`src/rtl/ipv4_tx_scheduler.sv`:
```
`default_nettype none
// ============================================================================
// Module      : ipv4_tx_scheduler
// Description : Round-robin arbiter sharing the layer-3 IPv4 TX bus between
//               NUM_PORTS layer-4 engines. The granted engine's strobes, data
//               and per-packet metadata pass through a one-cycle registered
//               mux. The bus is released on commit, drop or loss of request.
//               Optional build macro IPV4_TX_SCHED_WATCHDOG_EN adds a grant
//               watchdog that force-drops a packet held WATCHDOG_CYCLES cycles.
// Revision    : 1.0 - initial release
// ============================================================================
module ipv4_tx_scheduler #(
  parameter int NUM_PORTS       = 4,
  parameter int WATCHDOG_CYCLES = 4096
) (
  input  logic                      clk,
  input  logic                      rst_n,
  input  logic [NUM_PORTS-1:0]      req,
  output logic [NUM_PORTS-1:0]      grant,
  input  logic [NUM_PORTS-1:0]      in_start,
  input  logic [NUM_PORTS-1:0]      in_data_valid,
  input  logic [NUM_PORTS-1:0]      in_commit,
  input  logic [NUM_PORTS-1:0]      in_drop,
  input  logic [3*NUM_PORTS-1:0]    in_bytes_valid,
  input  logic [32*NUM_PORTS-1:0]   in_data,
  input  logic [16*NUM_PORTS-1:0]   in_payload_len,
  input  logic [32*NUM_PORTS-1:0]   in_dst_ip,
  input  logic [8*NUM_PORTS-1:0]    in_protocol,
  output logic                      out_start,
  output logic                      out_data_valid,
  output logic                      out_commit,
  output logic                      out_drop,
  output logic [2:0]                out_bytes_valid,
  output logic [31:0]               out_data,
  output logic [15:0]               out_payload_len,
  output logic [31:0]               out_dst_ip,
  output logic [7:0]                out_protocol,
  output logic                      err_unsolicited,
  output logic                      err_timeout
);

  localparam int             IW       = (NUM_PORTS > 1) ? $clog2(NUM_PORTS) : 1;
  localparam logic [IW-1:0]  LAST_RST = IW'(NUM_PORTS - 1);
  localparam logic [15:0]    WD_LIMIT = 16'(WATCHDOG_CYCLES - 1);

  typedef enum logic [1:0] {
    S_IDLE    = 2'd0,
    S_ACTIVE  = 2'd1,
    S_HOLDOFF = 2'd2
  } state_t;

  state_t                state, state_nxt;
  logic [NUM_PORTS-1:0]  grant_nxt;
  logic [IW-1:0]         last_grant, last_nxt;
  logic [IW-1:0]         pick_idx, cand;
  logic                  pick_found;
  logic                  st_nxt, dv_nxt, cm_nxt, dr_nxt, to_nxt, unsol_nxt;
  logic                  g_start, g_dv, g_commit, g_drop, g_req;
  logic [31:0]           sel_data;
  logic [2:0]            sel_bytes;
  logic [15:0]           wd_cnt;
  logic                  wd_fire;

  // Strobes and payload of the currently granted port (last_grant holds its index while ACTIVE)
  assign g_start   = in_start[last_grant];
  assign g_dv      = in_data_valid[last_grant];
  assign g_commit  = in_commit[last_grant];
  assign g_drop    = in_drop[last_grant];
  assign g_req     = req[last_grant];
  assign sel_data  = in_data[32*int'(last_grant) +: 32];
  assign sel_bytes = in_bytes_valid[3*int'(last_grant) +: 3];

  // Any strobe from a port not currently holding the grant is a protocol error
  assign unsol_nxt = |((in_start | in_data_valid | in_commit | in_drop) & ~grant);

`ifdef IPV4_TX_SCHED_WATCHDOG_EN
  localparam logic WD_EN = 1'b1;

  // Watchdog counter: zero outside ACTIVE, counts every cycle the grant is held
  always_ff @(posedge clk or negedge rst_n) begin
    if (!rst_n) begin
      wd_cnt <= '0;
    end else if (state != S_ACTIVE) begin
      wd_cnt <= '0;
    end else begin
      wd_cnt <= wd_cnt + 16'd1;
    end
  end
`else
  localparam logic WD_EN = 1'b0;
  assign wd_cnt = '0;
`endif

  // Fires on the last permitted ACTIVE cycle so the forced drop lands right after it
  assign wd_fire = WD_EN && (state == S_ACTIVE) && (wd_cnt == WD_LIMIT);

  // Round-robin search upward from last_grant+1; descending loop lets the nearest candidate win
  always_comb begin
    pick_found = 1'b0;
    pick_idx   = last_grant;
    cand       = '0;
    for (int k = NUM_PORTS; k >= 1; k--) begin
      cand = IW'((int'(last_grant) + k) % NUM_PORTS);
      if (req[cand]) begin
        pick_found = 1'b1;
        pick_idx   = cand;
      end
    end
  end

  // Next-state, next-grant and forwarded-strobe logic
  always_comb begin
    state_nxt = state;
    grant_nxt = grant;
    last_nxt  = last_grant;
    st_nxt    = 1'b0;
    dv_nxt    = 1'b0;
    cm_nxt    = 1'b0;
    dr_nxt    = 1'b0;
    to_nxt    = 1'b0;
    case (state)
      S_IDLE: begin
        if (pick_found) begin
          grant_nxt = NUM_PORTS'(1) << pick_idx;
          last_nxt  = pick_idx;
          state_nxt = S_ACTIVE;
        end
      end
      S_ACTIVE: begin
        if (g_commit || g_drop) begin
          // Drop wins when both end strobes arrive together
          st_nxt    = g_start;
          dv_nxt    = g_dv;
          cm_nxt    = g_commit & ~g_drop;
          dr_nxt    = g_drop;
          grant_nxt = '0;
          state_nxt = S_HOLDOFF;
        end else if (!g_req) begin
          // Requester abandoned its packet: tell the stack to discard it
          dr_nxt    = 1'b1;
          grant_nxt = '0;
          state_nxt = S_HOLDOFF;
        end else if (wd_fire) begin
          dr_nxt    = 1'b1;
          to_nxt    = 1'b1;
          grant_nxt = '0;
          state_nxt = S_HOLDOFF;
        end else begin
          st_nxt = g_start;
          dv_nxt = g_dv;
        end
      end
      S_HOLDOFF: state_nxt = S_IDLE;
      default:   state_nxt = S_IDLE;
    endcase
  end

  // State, grant and output register bank
  always_ff @(posedge clk or negedge rst_n) begin
    if (!rst_n) begin
      state           <= S_IDLE;
      grant           <= '0;
      last_grant      <= LAST_RST;
      out_start       <= 1'b0;
      out_data_valid  <= 1'b0;
      out_commit      <= 1'b0;
      out_drop        <= 1'b0;
      out_bytes_valid <= '0;
      out_data        <= '0;
      err_unsolicited <= 1'b0;
      err_timeout     <= 1'b0;
    end else begin
      state           <= state_nxt;
      grant           <= grant_nxt;
      last_grant      <= last_nxt;
      out_start       <= st_nxt;
      out_data_valid  <= dv_nxt;
      out_commit      <= cm_nxt;
      out_drop        <= dr_nxt;
      out_bytes_valid <= (state == S_ACTIVE) ? sel_bytes : 3'd0;
      out_data        <= (state == S_ACTIVE) ? sel_data  : 32'd0;
      err_unsolicited <= unsol_nxt;
      err_timeout     <= to_nxt;
    end
  end

  // Packet metadata is captured with the forwarded start and held until the next one
  always_ff @(posedge clk or negedge rst_n) begin
    if (!rst_n) begin
      out_payload_len <= '0;
      out_dst_ip      <= '0;
      out_protocol    <= '0;
    end else if (st_nxt) begin
      out_payload_len <= in_payload_len[16*int'(last_grant) +: 16];
      out_dst_ip      <= in_dst_ip[32*int'(last_grant) +: 32];
      out_protocol    <= in_protocol[8*int'(last_grant) +: 8];
    end
  end

endmodule
`default_nettype wire

```
`config.mk`:
```
export PLATFORM = asap7
export DESIGN_NAME = ipv4_tx_scheduler
export DESIGN_NICKNAME = d
export VERILOG_FILES = /design/src/rtl/ipv4_tx_scheduler.sv
export SDC_FILE = /design/constraint.sdc
export NUM_CORES = 1
export LEC_CHECK = 0
export ABC_CLOCK_PERIOD_IN_PS = 345
export BUFFER_PORTS_ARGS = -buffer_cell BUFx2_ASAP7_75t_R
export CAP_MARGIN = 30
export CORE_ASPECT_RATIO = 0.7
export CORE_MARGIN = 2
export CORE_UTILIZATION = 53
export CORNER = BC
export CTS_BUF_LIST = BUFx4_ASAP7_75t_R BUFx8_ASAP7_75t_R
export CTS_CLUSTER_SIZE = 30
export DETAILED_ROUTE_END_ITERATION = 7
export GPL_ROUTABILITY_DRIVEN = 0
export PLACE_DENSITY_LB_ADDON = 0.2
export SKIP_CTS_REPAIR_TIMING = 1
export SYNTH_ARGS = -nofsm -noshare
export SYNTH_HDL_FRONTEND = slang
export SYNTH_SLANG_ARGS = --single-unit
```
`constraint.sdc`:
```
# times in ps, capacitances in fF
create_clock -name clk -period 345 [get_ports clk]
set_input_delay 17.25 -clock clk [delete_from_list [all_inputs] [get_ports clk]]
set_output_delay 17.25 -clock clk [all_outputs]
set_load 5 [all_outputs]
```
`asap7_excerpts/config.mk`:
```
# Some lines of asap7/config.mk
# The design's config.mk overrides what is set with ?=.
export DONT_USE_CELLS          = *x1p*_ASAP7* *xp*_ASAP7*
export DONT_USE_CELLS          += SDF* ICG*
export IO_PLACER_H             ?= M4
export IO_PLACER_V             ?= M5
export MIN_ROUTING_LAYER       ?= M2
export MIN_CLK_ROUTING_LAYER   ?= M4
export MAX_ROUTING_LAYER       ?= M7
```
`asap7_excerpts/tech.lef`:
```
# Some lines of asap7/lef/asap7_tech_1x_201209.lef
LAYER M2
  TYPE ROUTING ;
  DIRECTION HORIZONTAL ;
  WIDTH 0.018 ;
  PITCH 0.045 0.036 ;
END M2
LAYER M3
  TYPE ROUTING ;
  DIRECTION VERTICAL ;
  PITCH 0.036 ;
  WIDTH 0.018 ;
END M3
LAYER M4
  TYPE ROUTING ;
  DIRECTION HORIZONTAL ;
  PITCH 0.048 ;
  WIDTH 0.024 ;
END M4
LAYER M5
  TYPE ROUTING ;
  DIRECTION VERTICAL ;
  PITCH 0.048 ;
  WIDTH 0.024 ;
END M5
LAYER M6
  TYPE ROUTING ;
  DIRECTION HORIZONTAL ;
  PITCH 0.064 ;
  WIDTH 0.032 ;
END M6
LAYER M7
  TYPE ROUTING ;
  DIRECTION VERTICAL ;
  PITCH 0.064 ;
  WIDTH 0.032 ;
  TYPE ROUTING ;
  DIRECTION VERTICAL ;
END M7
# Some lines of asap7/lef/asap7sc7p5t_28_R_1x_220121a.lef
SITE asap7sc7p5t
  CLASS CORE ;
  SIZE 0.054 BY 0.270 ;
END asap7sc7p5t
```
`asap7_excerpts/setRC.tcl`:
```
# Some lines of asap7/setRC.tcl
# kohm/um and fF/um, for estimates until the routed wires are extracted.
set_layer_rc -layer M2 -resistance 4.62311E-02 -capacitance 1.84542E-01
set_layer_rc -layer M3 -resistance 3.63251E-02 -capacitance 1.53955E-01
set_layer_rc -layer M4 -resistance 2.03083E-02 -capacitance 1.89434E-01
set_layer_rc -layer M5 -resistance 1.93005E-02 -capacitance 1.71593E-01
set_layer_rc -layer M6 -resistance 1.18619E-02 -capacitance 1.76146E-01
set_layer_rc -layer M7 -resistance 1.25311E-02 -capacitance 1.47030E-01
set_wire_rc -signal -resistance 3.23151E-02 -capacitance 1.73323E-01
set_wire_rc -clock -resistance 5.13971E-02 -capacitance 1.44549E-01
```
`asap7_excerpts/cells.lib`:
```
/* Parts of the Liberty data used for synthesis and timing (excerpt, values as in the source).
   Cells: for some kinds of gate, the type with the most total area after synthesis of the first
   run. Some cells of the worst setup path after synthesis of the first run are included. Delay
   tables are given for some arcs of that path. Of an arc's conditions, only those that set its
   delay on the path are kept. The other tables are samples, cut to their first index points. Units
   and nominal conditions, the same in each file, are given once. Other cells, attributes and tables
   are omitted. */
/* asap7/lib/NLDM/asap7sc7p5t_INVBUF_RVT_FF_nldm_220122.lib.gz */
library (asap7sc7p5t_INVBUF_RVT_FF_nldm_211120) {
  delay_model : table_lookup;
  capacitive_load_unit (1,ff);
  leakage_power_unit : "1pW";
  time_unit : "1ps";
  voltage_unit : "1V";
  input_threshold_pct_fall : 50;
  input_threshold_pct_rise : 50;
  nom_temperature : 0;
  nom_voltage : 0.77;
  output_threshold_pct_fall : 50;
  output_threshold_pct_rise : 50;
  slew_lower_threshold_pct_fall : 10;
  slew_lower_threshold_pct_rise : 10;
  slew_upper_threshold_pct_fall : 90;
  slew_upper_threshold_pct_rise : 90;
  operating_conditions (PVT_0P77V_0C) {
    process : 1;
    temperature : 0;
    voltage : 0.77;
  }
  lu_table_template (delay_template_7x7_x1) {
    variable_1 : input_net_transition;
    variable_2 : total_output_net_capacitance;
  }
  cell (BUFx4f_ASAP7_75t_R) {
    area : 0.11664;
    pin (Y) {
      direction : output;
      function : "A";
      timing () {
        related_pin : "A";
        timing_sense : positive_unate;
        timing_type : combinational;
        cell_fall (delay_template_7x7_x1) {
          index_1 ("5, 10, 20, 40, 80, 160, 320");
          index_2 ("2.88, 5.76, 11.52, 23.04, 46.08, 92.16, 184.32");
          values ( \
            "12.8191, 15.0062, 18.7808, 25.7411, 39.3084, 66.2967, 120.204", \
            "14.5053, 16.6978, 20.4654, 27.4395, 41.0018, 67.9863, 121.897", \
            "17.5658, 19.7144, 23.497, 30.4303, 44.0261, 70.997, 124.906", \
            "22.1217, 24.4244, 28.3201, 35.3996, 48.9658, 75.9369, 129.852", \
            "28.497, 30.9928, 35.071, 42.2038, 55.8164, 82.6524, 136.587", \
            "37.385, 40.1285, 44.4614, 51.7337, 65.3104, 92.2917, 146.166", \
            "50.1911, 53.2921, 58.1079, 65.806, 79.5884, 106.472, 160.174" \
          );
        }
      }
    }
    pin (A) {
      direction : input;
      capacitance : 1.08995;
      rise_capacitance : 1.08995;
      fall_capacitance : 1.08939;
    }
  }
}
/* asap7/lib/NLDM/asap7sc7p5t_OA_RVT_FF_nldm_211120.lib.gz */
library (asap7sc7p5t_OA_RVT_FF_nldm_211120) {
  lu_table_template (delay_template_7x7_x1) {
    variable_1 : input_net_transition;
    variable_2 : total_output_net_capacitance;
  }
  power_lut_template (power_template_7x7_x1) {
    variable_1 : input_transition_time;
    variable_2 : total_output_net_capacitance;
  }
  cell (OA211x2_ASAP7_75t_R) {
    area : 0.11664;
    leakage_power () {
      value : 109.87;
    }
    pin (Y) {
      direction : output;
      function : "(A1 * B * C) + (A2 * B * C)";
      timing () {
        related_pin : "B";
        timing_sense : positive_unate;
        timing_type : combinational;
        when : "(A1 * A2 * C)";
        cell_fall (delay_template_7x7_x1) {
          index_1 ("5, 10, 20, 40, 80, 160, 320");
          index_2 ("1.44, 2.88, 5.76, 11.52, 23.04, 46.08, 92.16");
          values ( \
            "25.5709, 28.4498, 33.0229, 40.6906, 54.6497, 81.6411, 135.344", \
            "27.1545, 30.0301, 34.6137, 42.2793, 56.2518, 83.2508, 136.919", \
            "30.2822, 33.1619, 37.7473, 45.4664, 59.4371, 86.4662, 140.152", \
            "37.2423, 40.0897, 44.6696, 52.339, 66.1468, 93.1346, 146.809", \
            "48.6831, 51.7503, 56.5542, 64.3494, 78.3568, 105.297, 158.872", \
            "65.2794, 68.6959, 73.9071, 82.1731, 96.3258, 123.216, 176.919", \
            "90.0987, 93.9446, 99.7867, 108.586, 123.282, 150.49, 204.032" \
          );
        }
      }
      internal_power () {
        related_pin : "C";
        when : "(!A1 * A2 * B)";
        rise_power (power_template_7x7_x1) {
          index_1 ("5, 10");
          index_2 ("1.44, 2.88, 5.76");
          values ( \
            "0.241871, 0.248194, 0.257926", \
            "0.239628, 0.245737, 0.255553" \
          );
        }
      }
    }
    pin (A1) {
      direction : input;
      capacitance : 0.541166;
      rise_capacitance : 0.536639;
      fall_capacitance : 0.541166;
    }
    pin (A2) {
      direction : input;
      capacitance : 0.570419;
      rise_capacitance : 0.570067;
      fall_capacitance : 0.570419;
    }
    pin (B) {
      direction : input;
      capacitance : 0.437017;
      rise_capacitance : 0.437017;
      fall_capacitance : 0.430291;
    }
    pin (C) {
      direction : input;
      capacitance : 0.447261;
      rise_capacitance : 0.447261;
      fall_capacitance : 0.439142;
    }
  }
}
/* asap7/lib/NLDM/asap7sc7p5t_SIMPLE_RVT_FF_nldm_211120.lib.gz */
library (asap7sc7p5t_SIMPLE_RVT_FF_nldm_250407) {
  lu_table_template (delay_template_7x7) {
    variable_1 : input_net_transition;
    variable_2 : total_output_net_capacitance;
  }
  cell (NAND2x1_ASAP7_75t_R) {
    area : 0.08748;
    cell_leakage_power : 73.0228;
    leakage_power () {
      value : 73.0228;
    }
    pin (Y) {
      direction : output;
      function : "(!A) + (!B)";
      timing () {
        related_pin : "A";
        timing_sense : negative_unate;
        timing_type : combinational;
        cell_fall (delay_template_7x7) {
          index_1 ("5, 10, 20, 40, 80, 160, 320");
          index_2 ("0.72, 1.44, 2.88, 5.76, 11.52, 23.04, 46.08");
          values ( \
            "5.66927, 7.16922, 10.1039, 15.9125, 27.5107, 50.6501, 96.9405", \
            "6.52672, 8.19198, 11.166, 17.006, 28.6087, 51.7564, 98.1068", \
            "7.63134, 9.55224, 12.9468, 19.0134, 30.6546, 53.8143, 100.117", \
            "8.94421, 11.3913, 15.4823, 22.4075, 34.6387, 57.8623, 104.193", \
            "9.953, 13.2663, 18.6856, 27.2252, 41.2865, 65.868, 112.31", \
            "9.6086, 14.2916, 21.6946, 33.1222, 50.7565, 79.1378, 128.274", \
            "6.20106, 12.6839, 22.9249, 38.5928, 61.92, 97.5273, 154.559" \
          );
        }
      }
    }
    pin (A) {
      direction : input;
      capacitance : 1.07898;
      rise_capacitance : 1.07898;
      fall_capacitance : 1.04531;
    }
    pin (B) {
      direction : input;
      capacitance : 1.08055;
      rise_capacitance : 1.07894;
      fall_capacitance : 1.08055;
    }
  }
}
/* asap7/lib/NLDM/asap7sc7p5t_SEQ_RVT_FF_nldm_220123.lib */
library (asap7sc7p5t_SEQ_RVT_FF_nldm_220123) {
  power_lut_template (passive_power_template_7x1) {
    variable_1 : input_transition_time;
  }
  cell (DFFASRHQNx1_ASAP7_75t_R) {
    area : 0.37908;
    leakage_power () {
      value : 190.671;
    }
    pin (QN) {
      direction : output;
      function : "IQN";
    }
    pin (CLK) {
      direction : input;
      capacitance : 0.503152;
      rise_capacitance : 0.503152;
      fall_capacitance : 0.502958;
      internal_power () {
        when : "(!D * !RESETN * !SETN * !QN)";
        rise_power (passive_power_template_7x1) {
          index_1 ("5, 10, 20");
          values ( \
            "0.3345, 0.32966, 0.324972" \
          );
        }
      }
    }
    pin (D) {
      direction : input;
      capacitance : 0.623429;
      rise_capacitance : 0.623429;
      fall_capacitance : 0.620511;
    }
    pin (RESETN) {
      direction : input;
      capacitance : 0.802909;
      rise_capacitance : 0.802909;
      fall_capacitance : 0.800303;
    }
    pin (SETN) {
      direction : input;
      capacitance : 1.16446;
      rise_capacitance : 1.16211;
      fall_capacitance : 1.16446;
    }
    ff (IQN,IQNN) {
      clear : "!SETN";
      clocked_on : "CLK";
      next_state : "!D";
      preset : "!RESETN";
    }
  }
}
```
# ---- Use of the excerpt's cells after synthesis of the first run
# cell count total_area_um2
set synth_cell_usage {}
lappend synth_cell_usage {DFFASRHQNx1 104 39.424}
lappend synth_cell_usage {OA211x2 158 18.429}
lappend synth_cell_usage {NAND2x1 127 11.110}
lappend synth_cell_usage {BUFx4f 3 0.350}
lappend synth_cell_usage {{other types (26)} 653 52.473}
lappend synth_cell_usage {{all cells} 1045 121.787}

# ---- Worst setup path after synthesis of the first run, arc by arc
# OpenSTA, ideal clock, no wires.
dict set report synth_path_start {
  path_type {flip-flop to flip-flop}
  launch_clk_at_ps 0.0
}
# cell pins edges in_slew_ps output_load_fF arc_delay_ps out_arrival_ps
set synth_arcs {}
lappend synth_arcs {DFFASRHQNx1 CLK->QN rise->rise 0.0 3.11 45.5 45.5}
lappend synth_arcs {BUFx6f A->Y rise->rise 28.7 8.08 19.7 65.3}
lappend synth_arcs {NAND2x1 A->Y rise->fall 12.0 0.43 6.1 71.3}
lappend synth_arcs {OA211x2 B->Y fall->fall 5.7 2.28 27.5 98.8}
lappend synth_arcs {OA222x2 C1->Y fall->fall 13.4 0.69 23.9 122.7}
lappend synth_arcs {BUFx3 A->Y fall->fall 8.0 4.39 16.2 138.9}
lappend synth_arcs {BUFx4f A->Y fall->fall 10.6 10.96 20.3 159.2}
lappend synth_arcs {BUFx3 A->Y fall->fall 16.9 12.33 25.7 184.8}
lappend synth_arcs {OAI22x1 B2->Y fall->rise 23.4 0.62 13.7 198.6}
dict set report synth_capture {
  arrival_time_ps 198.6
  t_required_ps 329.4
  slack_ps 130.9
}

==> results.md, run 1 <==
- Outcome: finished with violations
- Failing checks: negative hold slack
- Setup Skew: roughly 4.9 ps
- Max VDD drop: ~9.7 mV
- CTS Root Cell: BUFx4
- Initial Utilization: 0.5437
- Final setup fails: 0
- Top Ports: 487
- Pre-CTS worst setup slack: 77.92 ps
- Post-route design area: approximately 160 um^2
- Final Hold Viols: 3
- Switching part of the total power: 0.4687
- Final period util: 0.8631
- Post-DP HPWL: between 3 and 4 mm
- Number of global-route vias before repair: 10,850
- Sequential-to-total area share from yosys stat: 0.3237
- Die height: 16.68 um
- Die width: between 20 and 25 um
- Post-route ant nets: 0
- Leakage: around 0.085 uW
- Total Wirelength: 4.356 mm
- Fmax: 3.358 GHz
- Worst hold margin: -3.595 ps
- Area after DPL: ~160 um^2
- Total number of H-tree levels: 3
- Clk sink count: about 100
- Vias after detailed routing: between 10,000 and 15,000
- Hold Path Class: in -> async
- Design Power: just over 4000 uW
- # rows: 46
- Worst-path fanout max: 57
- Initial DRC count: 363
- Slew Viols, Final: 0
- CTS Buf Count: 9
- Top post-synthesis cells by area: DFFASRHQNx1 32%, OA211x2 15%, NAND2x1 9.1%, INVx1 8.2%, OAI22x1 7.3%
- Core box area: about 220 um^2
- Syn. warnings: 1
- Clock latency on the worst-skew pair: between 50 and 60 ps
- Commonest non-fill, non-tap cell in the layout: BUFx2
- Via/cell ratio: 7.238
- Area Overhead vs Synth: 33.40%
- Count of input and output buffers: approximately 490
- ANT cells: 0
- Slew of the pin with the lowest slew margin: between 300 and 400 ps
- DRC: 0
- Largest net degree at the start of global routing: around 110
- Layout cell share with drive strength beyond 1: 0.5180
- Synth top area share: 0.3237
- Die area: about 370 um^2
- Net Switching: approximately 1900 uW
- Post-Syn Instances: between 1,000 and 1,500
- Mapped cell area: about 120 um^2
- # Max-Cap Violations: 0
- PD cells: about 25,000 nW/um^2
- Longest Clk Path Bufs: 2
- Synth area leader: DFFASRHQNx1
- Fill cells: around 1,300
- #FFs+latches synth: about 100
- Setup TNS: 0 ps
- First-pass GRT wire length: 6.277 mm
- Internal reg-to-reg setup slack: 47 ps
- Seq pwr share: 0.222
- CP endpoint kind: flip-flop
- Crit start category: flip-flop
- WL per Instance: approximately 2.6 um
- Worst setup margin: ~47 ps
- RSZ-0062 raised after global routing: false
- GRT Total Usage: 0.1346
- Critical R2R Launch: last_grant[0]
- Internal power: 2153 uW
- Mean post-synth cell area: around 0.12 um^2
- Post-layout net count: 1,989
- Commonest cells after routing, fill and taps aside: 524 x BUFx2, 228 x INVx1, 158 x OA211x2
- Reg2reg end: out_dst_ip[12]
- Max_slew headroom: 0.05196
- Clock power share: 0.060
- Clock transition at the registers of the reported paths: about 25 ps
- DRT Pass-1 Iters: 5
- R2r worst-path depth: 6
- Yosys cell types: 30
- Clock period minus worst slack: between 200 and 300 ps
- TritonCTS clock tree: built
- Grt ovf: 0
- Worst path required time: 380 ps
- Logic pwr share: 0.718
- Critical Path AT: roughly 330 ps
- Worst Path Class, Setup: reg -> reg
-- worst max-delay path, cell delays in order, from the launching register on --
cell and delay (ps):
DFFASRHQNx1 51, BUFx3 34, NAND2x1 9, OA211x2 30, OA222x2 29, BUFx6f 27
OAI22x1 35
-- layout make-up --
cell class	count	area, um^2	share of cell area
multi-input combinational	611	63.85	0.3930
timing repair buffer	542	40.30	0.2480
sequential	104	39.42	0.2427
inverter	230	10.10	0.06219
tie	105	4.593	0.02827
tap	92	2.683	0.01651
clock buffer	11	1.123	0.006910
clock inverter	5	0.3937	0.002423
-- registers in the layout, indices dropped and copies added, names as in the netlist --
| signal | flops |
|---|---|
| err_unsolicited | 1 |
| out_data_valid | 1 |
| out_bytes_valid | 3 |
| out_payload_len | 16 |
| out_protocol | 8 |
| out_dst_ip | 32 |
| last_grant | 2 |
| grant | 4 |
| out_data | 32 |
| out_start | 1 |
| state | 2 |
| out_commit | 1 |
| out_drop | 1 |
-- cells in the mapped netlist (all sizes together) --
master	count
AO32	1
BUF	98
OR2	38
OA222	1
AND3	2
NAND2	127
OR5	56
INV	230
OR3	3
OR4	6
OA211	158
AOI21	2
NOR2	4
AO221	1
TIEHI	1
OA21	4
AO21	72
OAI22	61
OAI21	1
AND2	71
TIELO	1
DFFASRHQN	104
AO22	3
-- power by group through the flow --
stage | clock (uW) | combinational [uW] | sequential, uW
2_1_floorplan | 0 | 2420 | 891
3_3_place_gp | 0 | 2830 | 909
3_5_place_dp | 0 | 2860 | 913
4_1_cts | 243 | 2860 | 899
5_1_grt | 255 | 3000 | 911
6_report | 242 | 2910 | 900
-- stage by stage --
| stage | std cells | utilization |
|---|---|---|
| after floorplan | 1148 | - |
| after global placement | 1645 | 0.7058 |
| after detailed placement | 1645 | 0.7058 |
| after CTS | 1661 | 0.7126 |
| after global routing | 1700 | 0.7253 |
| final | 1700 | 0.7253 |
-- cell families (layout without fill, tap and decap cells) --
logic type / after synthesis / in the layout / share of synthesized area
AND/OR/NAND/NOR: 307 / 307 / 0.2351
other: 2 / 105 / 0.0007183
AO/OA/AOI/OAI: 304 / 304 / 0.2891
buffers and inverters: 328 / 788 / 0.1513
flip-flops: 104 / 104 / 0.3237
-- how the worst max path moves through the flow --
| stage | startpoint | end | slack, ps | cells after the start |
|---|---|---|---|---|
| 6_report | last_grant[0] | out_dst_ip[12] | 47 | 6 |
| 5_1_grt | last_grant[0] | out_dst_ip[9] | 57 | 6 |
| 4_1_cts | last_grant[0] | out_dst_ip[15] | 75 | 7 |
| 3_5_place_dp | last_grant[0] | out_dst_ip[23] | 78 | 7 |
| 3_3_place_gp | last_grant[0] | out_dst_ip[23] | 80 | 7 |
| 2_1_floorplan | last_grant[0] | out_dst_ip[23] | 131 | 8 |
-- metal layers --
metal / wire, um / GRT usage / vias to the layer above
M7: 0 / 0 / -
M6: 0 / 0 / 8
M5: 548 / 0.09801 / 10
M4: 753 / 0.08690 / 380
M3: 1744 / 0.2227 / 1178
M2: 1308 / 0.2678 / 6191
M1: - / - / 4537
Note: power is estimated with default switching activity, not from simulation.
==> run 2: changes to the inputs <==
- CORE_MARGIN: 2 -> not set
==> results.md, run 2 (synthesis gave the netlist of run 1 again) <==
- Worst path required time: 380 ps (about the same)
- CTS Buf Count: 9 (unchanged)
- Commonest non-fill, non-tap cell in the layout: BUFx2
- Seq pwr share: 0.226 (+0.004)
- Worst Path Class, Setup: reg -> reg
- WL per Instance: 2.299 um (-10%)
- First-pass GRT wire length: 5.680 mm (-9.5%)
- Outcome: complete, no violations
- Placed Cells: 1,646 (+0.061%)
- Final period util: 0.9620 (+0.09889)
- Net Switching: 1893 uW (-0.33%)
- DRT Pass-1 Iters: 4 (-1)
- Number of global-route vias before repair: 10,870 (+0.14%)
- # Max-Cap Violations: 0 (unchanged)
- Max_slew headroom: 0.1989 (+0.1470)
- Slew Viols, Final: 0 (unchanged)
- Initial Utilization: 0.5421 (-0.001624)
- Clk sink count: 104 (unchanged)
- Total number of H-tree levels: 3 (unchanged)
- Worst setup margin: 13.11 ps (-34.12 ps)
- Die width: 20.12 um (-9.0%)
- Layout cell share with drive strength beyond 1: 0.5189 (+0.0008975)
- DRC: 0 (unchanged)
- Core box area: 224.7 um^2 (+0.30%)
- GRT Total Usage: 0.1531 (+0.01846)
- Largest net degree at the start of global routing: 105 (-1.9%)
- Hold Path Class: in -> async
- Clock power share: 0.062 (+0.002)
- ANT cells: 0 (unchanged)
- Post-route ant nets: 0 (unchanged)
- Internal power: 2146 uW (-0.31%)
- Clock latency on the worst-skew pair: 51 ps (about the same)
- Pre-CTS worst setup slack: 56.26 ps (-21.67 ps)
- Slew of the pin with the lowest slew margin: 256.3 ps (-47.03 ps)
- Setup TNS: 0 ps (unchanged)
- Final setup fails: 0 (unchanged)
- Die height: 14.68 um (-12%)
- CTS Root Cell: BUFx4
- # rows: 46 (unchanged)
- Post-layout net count: 1,992 (+0.15%)
- Largest registers: out_data x32, out_dst_ip x32, out_payload_len x16
- Top Ports: 487 (unchanged)
- Switching part of the total power: 0.4686 (about the same)
- Commonest cells after routing, fill and taps aside: 526 x BUFx2, 228 x INVx1, 158 x OA211x2
- Max VDD drop: 10.16 mV (+4.6%)
- TritonCTS clock tree: built
- PD cells: 24,830 nW/um^2 (-0.46%)
- CP endpoint kind: flip-flop
- Total Wirelength: 3.916 mm (-10%)
- Area Overhead vs Synth: 33.59%
- Die area: 295.4 um^2 (-20%)
- Critical Path AT: 367 ps (+34 ps)
- Logic pwr share: 0.712 (-0.006)
- Count of input and output buffers: 485 (unchanged)
- Grt ovf: 0 (unchanged)
- Clock period minus worst slack: 331.9 ps (+34.12 ps)
- Crit start category: flip-flop
- Final Hold Viols: 0 (-3)
- RSZ-0062 raised after global routing: false
- Clock transition at the registers of the reported paths: 23 ps (-2 ps)
- Longest Clk Path Bufs: 2 (unchanged)
- Post-route design area: 162.7 um^2 (+0.14%)
- Fmax: 3.013 GHz (-10%)
- Worst-path fanout max: 99 (+74%)
- Vias after detailed routing: 12,200 (-0.82%)
- Via/cell ratio: 7.166 (-1.0%)
- Cell Count, Final, Fillers Out: 1,703 (+0.18%)
- Post-DP HPWL: 2.958 mm (-13%)
- Setup Skew: 3.559 ps (-1.301 ps)
- Leakage: 0.08502 uW (+0.15%)
- Initial DRC count: 344 (-5.2%)
- Area after DPL: 158.1 um^2 (about the same)
==> run 2: power groups by stage <==
stage / Sequential [uW] / Clock, uW / Combinational [uW]
after CTS: 913 / 252 / 2820
after detailed placement: 927 / 0 / 2820
final: 914 / 249 / 2880
after global placement: 924 / 0 / 2800
after global routing: 925 / 264 / 2960
after floorplan: 891 / 0 / 2420
==> run 2: cell type report <==
type / count / area [um^2]
multi-input cells: 611 / 63.85
tie cells: 105 / 4.593
repair buffers: 545 / 40.47
well taps: 92 / 2.683
fillers: 1289 / 61.98
flip-flops and latches: 104 / 39.42
clock buffers: 11 / 1.196
clock inverters: 5 / 0.3791
inverters: 230 / 10.10
==> run 2: per-layer routing <==
layer,GRT usage,vias up,wire (um)
M7,0,-,0
M3,0.2648,1266,1637
M1,-,4543,-
M5,0.08228,0,386
M2,0.3415,6061,1235
M4,0.07180,333,657
M6,0,0,0
==> run 2: final timing paths <==
kind                                     from  slack, ps                 end  cells past startpoint
setup / recovery                last_grant[1]         13      out_dst_ip[21]                      5
hold / removal                          rst_n        0.5  out_payload_len[8]                      2
setup reg to reg                last_grant[1]         13      out_dst_ip[21]                      5
hold reg to reg            out_payload_len[9]         39  out_payload_len[9]                      1
max in group asynchronous               rst_n        247        out_data[17]                      3
min in group clk                   in_drop[2]          4     err_unsolicited                      3
==> run 2: per-stage QoR <==
step / total power [uW] / utilization / hold slack [ps]
after floorplan: 3310 / - / -8.542
after global placement: 3722 / 0.7038 / 38.59
after detailed placement: 3747 / 0.7038 / 38.49
after CTS: 3988 / 0.7108 / -6.356
after global routing: 4152 / 0.7241 / 0.8495
final: 4039 / 0.7241 / 0.5339
==> run 2: worst max-delay path, cell delays in order (launching register included) <==
cell,delay (ps)
DFFASRHQNx1,53
BUFx6f,33
OA211x2,61
OA222x2,30
BUFx6f,23
OAI22x1,33
==> run 3: changes to the inputs <==
- CORE_UTILIZATION: 53 -> 52
- CTS_BUF_LIST: BUFx4_ASAP7_75t_R BUFx8_ASAP7_75t_R -> not set
==> results.md, run 3 (synthesis gave the netlist of run 1 again) <==
- Design Power: 4064 uW (+0.62%)
- GRT Total Usage: 0.1476 (-0.005471)
- Final Hold Viols: 0 (unchanged)
- Total number of H-tree levels: 3 (unchanged)
- Top Ports: 487 (unchanged)
- Clock transition at the registers of the reported paths: 23 ps (about the same)
- Via/cell ratio: 7.100 (-0.92%)
- Outcome: complete, no violations
- Area after DPL: 158.4 um^2 (+0.15%)
- Slew Viols, Final: 0 (unchanged)
- CP endpoint kind: flip-flop
- Initial DRC count: 432 (+26%)
- Switching part of the total power: 0.4647 (-0.003992)
- First-pass GRT wire length: 5.604 mm (-1.3%)
- Clk sink count: 104 (unchanged)
- Logic pwr share: 0.709 (-0.003)
- Critical Path AT: 369 ps (+2 ps)
- Count of input and output buffers: 485 (unchanged)
- Largest registers: out_data x32, out_dst_ip x32, out_payload_len x16
- Core box area: 231.6 um^2 (+3.1%)
- PD cells: 24,970 nW/um^2 (+0.56%)
- Worst hold margin: 2.521 ps (+1.987 ps)
- Layout cell share with drive strength beyond 1: 0.5168 (-0.002099)
- Largest net degree at the start of global routing: 95 (-9.5%)
- Worst path required time: 379 ps (about the same)
- Fmax: 2.990 GHz (-0.76%)
- Area Overhead vs Synth: 33.68% (about the same)
- Die area: 300.4 um^2 (+1.7%)
- Post-DP HPWL: 2.901 mm (-1.9%)
- Internal reg-to-reg setup slack: 11 ps (-3 ps)
- Net Switching: 1889 uW (-0.23%)
- Clock power share: 0.067 (+0.005)
- Final period util: 0.9694 (+0.007399)
- Max_slew headroom: 0.1874 (-0.01151)
- Total Wirelength: 3.797 mm (-3.0%)
- Leakage: 0.08524 uW (+0.26%)
- DRT Pass-1 Iters: 4 (unchanged)
- CTS Buf Count: 9 (unchanged)
- Commonest non-fill, non-tap cell in the layout: BUFx2
- Internal power: 2176 uW (+1.4%)
- Grt ovf: 0 (unchanged)
- Die height: 14.80 um (+0.82%)
- Post-route design area: 162.8 um^2 (about the same)
- Vias after detailed routing: 12,060 (-1.2%)
- Longest Clk Path Bufs: 2 (unchanged)
- Post-route ant nets: 0 (unchanged)
- Seq pwr share: 0.224 (-0.002)
- Setup Skew: 4.277 ps (+0.7180 ps)
- Max VDD drop: 10.09 mV (-0.71%)
- TritonCTS clock tree: built
- Number of global-route vias before repair: 11,100 (+2.1%)
- Commonest cells after routing, fill and taps aside: 523 x BUFx2, 228 x INVx1, 158 x OA211x2
- Final setup fails: 0 (unchanged)
- # rows: 47 (+2.2%)
- DRC: 0 (unchanged)
- Post-layout net count: 1,985 (-0.35%)
- Clock period minus worst slack: 334.4 ps (+2.553 ps)
- Worst Path Class, Setup: reg -> reg
- Crit start category: flip-flop
- Worst-path fanout max: 57 (-42%)
- CTS Root Cell: BUFx4
- Hold Path Class: in -> reg
- WL per Instance: 2.236 um (-2.8%)
- RSZ-0062 raised after global routing: false
- Slew of the pin with the lowest slew margin: 260.0 ps (+3.682 ps)
- Die width: 20.29 um (+0.86%)
- Setup TNS: 0 ps (unchanged)
- Initial Utilization: 0.5258 (-0.01624)
- # Max-Cap Violations: 0 (unchanged)
- Clock latency on the worst-skew pair: 51 ps (about the same)
- ANT cells: 0 (unchanged)
[run 3: area by class of cell]
cell class                 instances  area [um^2]
tie                              105        4.593
tap                               94        2.741
clock buffer                      13        1.531
timing repair buffer             538        40.28
fill                            1381        68.82
sequential                       104        39.42
inverter                         230        10.10
multi-input combinational        611        63.85
clock inverter                     3       0.2770
[run 3: power groups by stage]
| stage | sequential [uW] | combinational, uW | clock [uW] |
|---|---|---|---|
| 2_1_floorplan | 891 | 2420 | 0 |
| 3_3_place_gp | 921 | 2810 | 0 |
| 3_5_place_dp | 924 | 2830 | 0 |
| 4_1_cts | 910 | 2830 | 272 |
| 5_1_grt | 923 | 2970 | 285 |
| 6_report | 912 | 2880 | 272 |
[run 3: path summary, 6_finish.rpt]
kind	to	from	cells after the start
setup / recovery	out_dst_ip[7]	last_grant[1]	5
hold / removal	err_unsolicited	in_commit[2]	3
setup reg to reg	out_dst_ip[7]	last_grant[1]	5
hold reg to reg	out_dst_ip[4]	out_dst_ip[4]	1
max in group asynchronous	out_dst_ip[10]	rst_n	3
min in group asynchronous	out_bytes_valid[2]	rst_n	2
[run 3: per-stage QoR]
| stage | worst slack [ps] | utilization | std cells |
|---|---|---|---|
| after global placement | 73.30 | 0.6837 | 1646 |
| after floorplan | 130.9 | - | 1148 |
| final | 10.56 | 0.7029 | 1698 |
| after global routing | 35.85 | 0.7029 | 1698 |
| after detailed placement | 73.25 | 0.6837 | 1646 |
| after CTS | 66.88 | 0.6916 | 1662 |
[run 3: critical path, stage by stage, from the launching register on]
cell	delay, ps
DFFASRHQNx1	74
INVx3	27
OA211x2	42
OA222x2	29
BUFx6f	21
OAI22x1	39
[run 3: routing by layer]
| layer | global-route usage | up-vias | routed length, um |
|---|---|---|---|
| M3 | 0.2617 | 1134 | 1593 |
| M4 | 0.07487 | 319 | 673 |
| M2 | 0.3189 | 6073 | 1153 |
| M1 | - | 4529 | - |
| M7 | 0 | - | 0 |
| M6 | 0 | 0 | 0 |
| M5 | 0.07697 | 0 | 376 |
